[config.mk]
export PLATFORM = ihp-sg13g2
export DESIGN_NAME = level_sequencer
export DESIGN_NICKNAME = d
export VERILOG_FILES = /design/src/rtl/level_pkg.sv /design/src/rtl/coord_match.sv /design/src/rtl/level_sequencer.sv
export SDC_FILE = /design/constraint.sdc
export NUM_CORES = 1
export LEC_CHECK = 0
export ABC_AREA = 1
export BUFFER_PORTS_ARGS = -buffer_cell sg13g2_buf_4
export CORE_ASPECT_RATIO = 0.6
export CORE_UTILIZATION = 44
export CTS_CLUSTER_SIZE = 6
export DETAILED_ROUTE_END_ITERATION = 16
export PLACE_DENSITY_LB_ADDON = 0.3
export SLEW_MARGIN = 30
export SYNTH_ARGS = -nofsm -noshare
export SYNTH_HDL_FRONTEND = slang
export SYNTH_HIERARCHICAL = 1
export SYNTH_SLANG_ARGS = --single-unit
[constraint.sdc]
create_clock -name clock -period 1.4 [get_ports clock]
set_input_delay 0.14 -clock clock [delete_from_list [all_inputs] [get_ports clock]]
set_output_delay 0.14 -clock clock [all_outputs]
set_load 0.01 [all_outputs]
[src/rtl/level_pkg.sv]
// Shared phase encodings and stage-width helper for the level sequencer.
package level_pkg;

    localparam logic [1:0] PH_DRAW = 2'd0;
    localparam logic [1:0] PH_PLAY = 2'd1;
    localparam logic [1:0] PH_DONE = 2'd2;

    // Stage counts 0..num_stages inclusive, hence the +1.
    function automatic int calc_sw(input int num_stages);
        return $clog2(num_stages + 1);
    endfunction

endpackage

[src/rtl/coord_match.sv]
// Combinational sprite-position comparators against every activation point and the goal.
module coord_match #(
    parameter int NUM_STAGES = 4,
    parameter int X_W        = 9,
    parameter int Y_W        = 8
) (
    input  logic [X_W-1:0]            i_sprite_x,
    input  logic [Y_W-1:0]            i_sprite_y,
    input  logic [NUM_STAGES*X_W-1:0] i_act_x,
    input  logic [NUM_STAGES*Y_W-1:0] i_act_y,
    input  logic [X_W-1:0]            i_goal_x,
    input  logic [Y_W-1:0]            i_goal_y,
    output logic [NUM_STAGES-1:0]     o_at,
    output logic                      o_at_goal
);

    // NOTE: every signal written in always_comb gets a default first so no latch is inferred.
    always_comb begin
        o_at = '0;
        for (int k = 0; k < NUM_STAGES; k++) begin
            o_at[k] = (i_sprite_x == i_act_x[k*X_W +: X_W]) &&
                      (i_sprite_y == i_act_y[k*Y_W +: Y_W]);
        end
    end

    assign o_at_goal = (i_sprite_x == i_goal_x) && (i_sprite_y == i_goal_y);

endmodule

[src/rtl/level_sequencer.sv]
// Level FSM: walks a puzzle level through its activation points and handshakes
// each stage change with the map drawer.
module level_sequencer
    import level_pkg::*;
#(
    parameter int NUM_STAGES     = 4,
    parameter int X_W            = 9,
    parameter int Y_W            = 8,
    parameter int GOAL_NEEDS_ACT = 0,
    parameter int DEAD_RESTART   = 1
) (
    input  logic                            clock,
    input  logic                            reset,
    input  logic                            activate,
    input  logic                            sprite_dead,
    input  logic                            done_redraw,
    input  logic [X_W-1:0]                  sprite_x,
    input  logic [Y_W-1:0]                  sprite_y,
    input  logic [NUM_STAGES*X_W-1:0]       act_x,
    input  logic [NUM_STAGES*Y_W-1:0]       act_y,
    input  logic [X_W-1:0]                  goal_x,
    input  logic [Y_W-1:0]                  goal_y,
    output logic                            draw_map,
    output logic                            draw_start,
    output logic [calc_sw(NUM_STAGES)-1:0]  stage,
    output logic [1:0]                      phase,
    output logic                            finished
);

    localparam int            SW   = calc_sw(NUM_STAGES);
    localparam logic [SW-1:0] LAST = SW'(NUM_STAGES);

    logic [1:0]            r_phase;
    logic [SW-1:0]         r_stage;
    logic                  r_act_q;
    logic                  r_draw_start;
    logic                  r_boot;

    logic [NUM_STAGES-1:0] w_at;
    logic                  w_at_goal;
    logic                  w_at_cur;
    logic                  w_at_prev;
    logic                  w_act_edge;
    logic                  w_dead;
    logic                  w_goal_ok;
    logic [1:0]            w_next_phase;
    logic [SW-1:0]         w_next_stage;
    logic                  w_enter_draw;

    coord_match #(
        .NUM_STAGES (NUM_STAGES),
        .X_W        (X_W),
        .Y_W        (Y_W)
    ) u_coord_match (
        .i_sprite_x (sprite_x),
        .i_sprite_y (sprite_y),
        .i_act_x    (act_x),
        .i_act_y    (act_y),
        .i_goal_x   (goal_x),
        .i_goal_y   (goal_y),
        .o_at       (w_at),
        .o_at_goal  (w_at_goal)
    );

    // Selecting by equality keeps stage 0 from having a "previous" point and
    // the last stage from having a "current" one, without out-of-range indexing.
    always_comb begin
        w_at_cur  = 1'b0;
        w_at_prev = 1'b0;
        for (int k = 0; k < NUM_STAGES; k++) begin
            if (r_stage == SW'(k))     w_at_cur  = w_at[k];
            if (r_stage == SW'(k + 1)) w_at_prev = w_at[k];
        end
    end

    assign w_act_edge = activate & ~r_act_q;
    assign w_dead     = (DEAD_RESTART != 0) && sprite_dead;
    assign w_goal_ok  = (r_stage == LAST) && w_at_goal &&
                        (w_act_edge || (GOAL_NEEDS_ACT == 0));

    always_comb begin
        w_next_phase = r_phase;
        w_next_stage = r_stage;
        w_enter_draw = 1'b0;
        if (r_boot) begin
            w_enter_draw = 1'b1;
        end else begin
            case (r_phase)
                PH_DRAW: begin
                    // done_redraw alongside draw_start belongs to the previous redraw.
                    if (w_dead) begin
                        w_next_stage = '0;
                        w_enter_draw = 1'b1;
                    end else if (done_redraw && !activate && !r_draw_start) begin
                        w_next_phase = PH_PLAY;
                    end
                end
                PH_PLAY: begin
                    if (w_dead) begin
                        w_next_phase = PH_DRAW;
                        w_next_stage = '0;
                        w_enter_draw = 1'b1;
                    end else if (w_at_cur && w_act_edge) begin
                        w_next_phase = PH_DRAW;
                        w_next_stage = r_stage + SW'(1);
                        w_enter_draw = 1'b1;
                    end else if (w_at_prev && w_act_edge) begin
                        w_next_phase = PH_DRAW;
                        w_next_stage = r_stage - SW'(1);
                        w_enter_draw = 1'b1;
                    end else if (w_goal_ok) begin
                        w_next_phase = PH_DONE;
                    end
                end
                PH_DONE: begin
                end
                default: begin
                    w_next_phase = PH_DRAW;
                    w_next_stage = '0;
                    w_enter_draw = 1'b1;
                end
            endcase
        end
    end

    // NOTE: sequential state uses non-blocking assignments so all registers update together.
    always_ff @(posedge clock) begin
        if (reset) begin
            r_phase      <= PH_DRAW;
            r_stage      <= '0;
            r_act_q      <= 1'b0;
            r_draw_start <= 1'b0;
            r_boot       <= 1'b1;
        end else begin
            r_phase      <= w_next_phase;
            r_stage      <= w_next_stage;
            r_act_q      <= activate;
            r_draw_start <= w_enter_draw;
            r_boot       <= 1'b0;
        end
    end

    assign phase      = r_phase;
    assign stage      = r_stage;
    assign draw_start = r_draw_start;
    assign draw_map   = (r_phase == PH_DRAW);
    assign finished   = (r_phase == PH_DONE);

endmodule

==> results of run 1 <==
kinds of logic after synthesis:
kind of cell    count (synthesis)  share of synthesized area, %
compound gates                 20                         6.252
xor+xnor                       57                         25.94
buf+inv                        43                         9.841
flops                           8                         12.29
other cells                     1                        0.2275
simple gates                  183                         45.45
report_power, final:
group	switching (mW)	internal (mW)	total [mW]
combinational	0.204	0.298	0.503
clock	0.0516	0.0783	0.130
sequential	0.00560	0.318	0.323
layer usage:
layer / vias to the layer above / routed length, µm
Metal2: 984 / 5459
Metal3: 54 / 5315
Metal1: 1265 / -
Metal5: - / 0
Metal4: 0 / 278
flip-flops by register name (all words and copies together) (netlist names):
| register | flops |
|---|---|
| phase | 2 |
| draw_start | 1 |
| r_boot | 1 |
| stage | 3 |
| r_act_q | 1 |
critical path: cells and delay by family:
kind / cells / cell delay [ps]
buffers and inverters: 4 / 300
and+or+nand+nor: 15 / 980
AOI/OAI and AO/OA: 1 / 40
cell usage in the layout (no fill, tap or decap), types with 6 or more instances in the layout:
master and count:
buf_1 27, buf_4 117, buf_8 10, dfrbpq_1 8
inv_1 33, inv_2 6, nand2_1 58, nand2_2 16
nand3_1 16, nor2_1 54, nor2_2 17, nor2b_1 8
o21ai_1 7, tiehi 8, xnor2_1 45, xor2_1 12
cell type report:
cell class	count	area, µm²	area share, %
Sequential cell	8	391.9	7.193
Timing Repair Buffer	155	2159	39.63
Multi-Input combinational cell	260	2573	47.22
Inverter	39	223.2	4.096
Clock buffer	3	43.55	0.7992
Tie cell	8	58.06	1.066
timing repair:
item	4_1_cts	5_1_grt
hold endpoints to repair	0	0
gates resized for setup	15	26
endpoints found under the setup margin	5	6
setup buffers	5	0
pin swaps	13	15
cloned	0	0
worst paths after layout:
check | startpoint | endpoint | slack, ps | cells after the start
max | sprite_x[0] | stage[2]$_SDFFE_PP0P_ | -30 | 20
min | reset | r_boot$_DFF_P_ | 80 | 1
max reg2reg | stage[0]$_SDFFE_PP0P_ | stage[2]$_SDFFE_PP0P_ | 140 | 12
min reg2reg | r_boot$_DFF_P_ | draw_start$_SDFF_PP0_ | 340 | 2
through the flow:
stage | worst slack (ps) | cells | utilization (%) | power (mW) | hold WS [ps]
finish | -32.60 | 473 | 77.48 | 0.9558 | 84.83
global route | -127.0 | 473 | 77.48 | 1.012 | 77.42
CTS | -10.33 | 473 | 75.70 | 0.9331 | 81.56
detailed placement | -318.8 | 465 | 72.78 | 0.7790 | 259.4
global placement | -226.3 | 465 | 72.78 | 0.7683 | 258.5
floorplan | 54.23 | 319 | - | 0.5146 | 172.2
==> parameters.txt, run 1 <==
Parameter                              Value

Timing
  Peak clock frequency supported by timing ... between 0.6 and 0.7 GHz
  Slew at the pin closest to its max-slew limit ... 213.9 ps
  Setup-violating endpoint count in the final report ... 3
  Setup repair after global routing missed its margin ... true
  Post-Route Skew ... around 2.1 ps
  Final setup slack of the worst path ... -32.60 ps
  Post-route fraction of the period consumed by the critical path ... 102.3%
  Final period demand of the worst path ... 1433 ps
  Count of final hold-check violations ... 0
  Max-slew violation count ... 0
  Slew HR ... 91.47%
  Number of max-fanout violations in the final report ... 0
  Accumulated negative setup slack ... -80.67 ps

Power
  Worst IR drop on VDD ... 2160 µV
  Cell Pwr Density ... 175.4 nW/µm²
  Leakage power of the design ... ~150 nW

Critical path
  Data arrival at the endpoint of the critical path ... 1490 ps
  Cell mode on critical path ... nand2_2
  Kind of launch point of the worst setup path ... input pin
  Maximum single-stage delay on the critical path ... 130 ps
  Library cell contributing the largest single delay on the critical path ... nor2b_2
  CP endpoint kind ... flip-flop
  Worst-path cell chain ... buf_4 > inv_1 > buf_2 > nand2_1 > nand2_2 > nor2_2 > nand2_2 > nor2b_1 > nor2b_2 > nand2_2 > nor2_2 > a21oi_2 > nand2_2 > nand2_2 > nand3_1 > nand3_1 > buf_4 > nand2_2 > nor2b_2 > nor2b_1
  Required time of the critical path ... around 1500 ps
  Type of the worst setup path ... input pin to flip-flop
  Max Fanout on Critical Path ... 5

CTS
  Root buffer cell ... buf_4
  Number of buffers added to fix hold violations after cts ... 0
  TritonCTS clock tree ... built
  Bufs on Longest Clock Path ... 2
  Count of clock tree sinks ... 8
  Number of levels in the clock H-tree ... 1
  Clock latency reported for the late side of the worst-skew pair ... 170 ps
  Clock slew at the register clock pins of the worst setup and hold paths ... 40 ps
  Total CTS buffers ... 3

Synthesis
  Cell with the most instances after synthesis ... nand2_1
  Netlist area before placement ... roughly 3200 µm²
  Synthesis-stage register bit count ... 8
  Synthesized instance count ... 312
  Commonest register cell after synthesis ... dfrbpq_1
  Biggest area contributors in the synthesized netlist ... xnor2_1 (20%), nand2_1 (15%), nor2_1 (15%), dfrbpq_1 (12%), inv_1 (6.0%)
  Post-synth top area cell ... xnor2_1
  Post-Synthesis Mean Instance Area ... 10.22 µm²
  Cell types with the highest counts after synthesis ... nand2_1 (68), nor2_1 (65), xnor2_1 (45), inv_1 (35), nand3_1 (16)
  Fraction of the yosys area taken by sequential cells ... roughly 12%
  Yosys warning total ... 4
  Number of unique standard cell types used by synthesis ... 22
  Synth top area share ... 20.48%

Die
  Initial cell density of the core ... 45.36%
  Tapcells inserted ... 0
  Die width ... about 140 µm
  Top-level I/O count ... between 100 and 150
  Overall die height ... slightly above 100 µm
  Core area ... 7033 µm²
  Standard-cell rows ... 17
  Die Outline Area ... 14630 µm²

Final layout
  Finished layout cell area ... about 5400 µm²
  Share of post-route cells with drive strength above 1 ... 37.42%
  Growth of design area from synthesis to finish ... 70.82%
  Fill cells ... around 330
  Post-layout nets ... 582
  Number of diodes ... 0

Placement
  Weighted congestion at the end of routability-driven global placement ... 0.5960
  Instance area after placement ... 5118 µm²
  Total of buffers placed on input and output ports ... 114
  DPL Wire Length ... 9.679 mm

Route
  Count of vias placed by the detailed router ... 2303
  First DRT Iteration DRCs ... between 100 and 150
  Via/cell ratio ... approximately 5
  Number of search-and-repair iterations in the first detailed-routing pass ... 4
  Antenna-violating nets left ... 0
  Number of remaining DRC errors ... 0
  Wire length after detailed routing ... 11.05 mm
  Mean routed wirelength per cell ... roughly 23 µm

Global route
  Number of antenna violations at the first check in global routing ... 0
  Wire length of the first global-routing pass ... around 17 mm
  Grt Metal2 use ... about a quarter
  Gr busiest metal ... Metal2
  Metal4 usage in global routing ... less than 1%
  Routing usage on Metal3 ... 17.45%
  Maximum number of pins on one net before global-route repair ... 9
  Overall routing resource usage ... 10.29%
  Grt total ovfl ... 0
  Number of global-route vias before repair ... about 2500

Worst hold path
  Class of the worst hold path ... input pin to flip-flop

Outcome
  Outcome ... complete, but fails checks
  Failing checks ... setup timing

Flow run
  Maxcap violations ... 0
Power figures use the tool's default switching activity.
==> inputs of run 2 (changes only) <==
- CORE_MARGIN: not set -> 20
- clock period: 1.4 -> 1.3 ns (I/O delays scaled with it)
==> run 2 against run 1 <==
  * Power up 8.7%
  * Clock skew up 1.5 ps
  * Sequential power up 7.4%
  * Utilization up 4.9 points
  * Critical path type unchanged
  * Via count up 3.1%
  * First-iteration DRC count down 6.0%
  * Critical path depth down 1
  * Cell area about the same
  * The flow still finishes with violations (setup timing)
  * Largest cell class unchanged
  * Clock power up 12%
==> parameters.txt, run 2 (same netlist as run 1, synthesis figures left out) <==
Parameter                              Value

Outcome
  Outcome ... complete, but fails checks
  Failing checks ... setup timing

CTS
  Total CTS buffers ... 3
  Clock latency reported for the late side of the worst-skew pair ... 170 ps
  Bufs on Longest Clock Path ... 2
  Clock slew at the register clock pins of the worst setup and hold paths ... 40 ps
  Count of clock tree sinks ... 8
  Number of buffers added to fix hold violations after cts ... 0
  Root buffer cell ... buf_4
  Number of levels in the clock H-tree ... 1
  TritonCTS clock tree ... built

Timing
  Count of final hold-check violations ... 0
  Number of max-fanout violations in the final report ... 0
  Slew HR ... 90.87%
  Final setup slack of the worst path ... -85.93 ps
  Peak clock frequency supported by timing ... 0.7215 GHz
  Final period demand of the worst path ... around 1400 ps
  Setup-violating endpoint count in the final report ... 4
  Setup repair after global routing missed its margin ... true
  Worst hold margin ... slightly above 80 ps
  Slew at the pin closest to its max-slew limit ... 228.8 ps
  Max-slew violation count ... 0
  Accumulated negative setup slack ... -243.0 ps
  Post-route fraction of the period consumed by the critical path ... 106.6%
  Post-Route Skew ... 3.640 ps

Power
  Cell Pwr Density ... 190.7 nW/µm²
  Leakage power of the design ... 126.1 nW
  Worst IR drop on VDD ... just under 3000 µV

Global route
  Gr busiest metal ... Metal2
  Wire length of the first global-routing pass ... 17.48 mm
  Routing usage on Metal3 ... 18.09%
  Grt total ovfl ... 0
  Metal4 usage in global routing ... 0.2684%
  Maximum number of pins on one net before global-route repair ... 9
  Overall routing resource usage ... 10.06%
  Number of global-route vias before repair ... 2515
  Number of antenna violations at the first check in global routing ... 0
  Grt Metal2 use ... 22.37%

Critical path
  FF-to-FF path depth ... 12
  CP endpoint kind ... flip-flop
  Type of the worst setup path ... input pin to flip-flop
  Maximum single-stage delay on the critical path ... ~110 ps
  R2r startpoint ... stage[1]$_SDFFE_PP0P_
  Cell mode on critical path ... nand2_2
  Required time of the critical path ... 1350 ps
  Library cell contributing the largest single delay on the critical path ... buf_4
  Data arrival at the endpoint of the critical path ... 1430 ps
  Worst setup slack for register-to-register paths ... -40 ps
  Kind of launch point of the worst setup path ... input pin
  Max Fanout on Critical Path ... 5
  Terminus of the critical flop-to-flop path ... stage[1]$_SDFFE_PP0P_
  Worst-path cell chain ... buf_4 > inv_2 > nor2_1 > nor2_2 > nand2_1 > nor2_2 > nand3_1 > nor2b_2 > nand2_2 > nor2_2 > a21oi_2 > nand2_2 > nand2_2 > nand3_1 > nand3_1 > buf_4 > inv_2 > nand2_2 > a21oi_2

Final layout
  Number of diodes ... 0
  Fill cells ... 284
  Commonest cells after routing, fill and taps aside ... buf_4 (108), nand2_1 (54), nor2_1 (46)
  Most common library cell in the layout ignoring fill and taps ... buf_4
  Max reg flops ... 3
  Post-layout nets ... 573
  Share of post-route cells with drive strength above 1 ... 40.73%
  Growth of design area from synthesis to finish ... 70.88%

Die
  Core area ... approximately 6600 µm²
  Die Outline Area ... 15880 µm²
  Overall die height ... ~110 µm
  Standard-cell rows ... 16
  Initial cell density of the core ... approximately half
  Top-level I/O count ... ~120
  Die width ... 149.9 µm
  Tapcells inserted ... 0

Route
  Mean routed wirelength per cell ... 25.81 µm
  Number of search-and-repair iterations in the first detailed-routing pass ... 5
  Count of vias placed by the detailed router ... approximately 2400
  Via/cell ratio ... 5.116
  Number of remaining DRC errors ... 0
  First DRT Iteration DRCs ... 126
  Antenna-violating nets left ... 0
  Wire length after detailed routing ... 11.98 mm

Worst hold path
  Hold Path Origin ... reset
  Class of the worst hold path ... input pin to flip-flop
  Number of cells on the worst hold path ... 1
  Terminating pin of the worst hold path ... r_boot$_DFF_P_

Placement
  DPL Wire Length ... 10.02 mm
  Worst Setup Slack post-DPL ... -335.2 ps
  Weighted congestion at the end of routability-driven global placement ... between 0.6 and 0.7
  Total of buffers placed on input and output ports ... 114

Flow run
  Maxcap violations ... 0
[run 2: cell count changes in the layout (fill, tap and decap cells not counted), sizes merged]
cell  previous run  this run
buf            158       149
[run 2: what timing repair did]
item,in CTS,in global routing
setup endpoints to repair,5,6
pin swaps,27,30
gates resized for setup,24,37
setup buffers,2,1
[run 2: worst max-delay path by stage]
stage                startpoint                     to  depth (start not counted)
finish              sprite_y[6]  stage[1]$_SDFFE_PP0P_                         19
global route        sprite_y[4]  stage[1]$_SDFFE_PP0P_                         19
global placement    sprite_x[4]  stage[1]$_SDFFE_PP0P_                         15
CTS                 sprite_y[0]  stage[2]$_SDFFE_PP0P_                         18
floorplan           sprite_x[3]  stage[0]$_SDFFE_PP0P_                         15
detailed placement  sprite_y[1]  stage[0]$_SDFFE_PP0P_                         16
[run 2: layout make-up]
class,count,area [µm²],area share [%]
clock buffer,3,43.55,0.7989
inverter,39,239.5,4.394
multi-input combinational,260,2638,48.40
sequential,8,391.9,7.190
tie,8,58.06,1.065
timing repair buffer,146,2079,38.15
[run 2: per-layer routing]
| metal | vias up | routed length, µm |
|---|---|---|
| Metal5 | - | 45 |
| Metal3 | 93 | 5906 |
| Metal1 | 1251 | - |
| Metal2 | 1021 | 5587 |
| Metal4 | 9 | 435 |
[run 2: critical path, delay by kind of cell]
family / cells / cell delay [ps]
simple gates: 13 / 920
compound gates: 2 / 120
buf+inv: 4 / 270
[run 2: power breakdown]
group	total [mW]	internal, mW	switching (mW)
clock	0.146	0.0845	0.0616
sequential	0.347	0.342	0.00476
combinational	0.546	0.320	0.226
[run 2: stage by stage]
stage                     utilization (%)  std cells  area (µm²)  total power [mW]
after floorplan                         -        319        3295            0.5599
after global placement              76.45        460        5060            0.8178
after detailed placement            76.45        460        5060            0.8290
after CTS                           79.52        464        5264             1.004
after global routing                82.35        464        5450             1.098
final                               82.35        464        5450             1.039
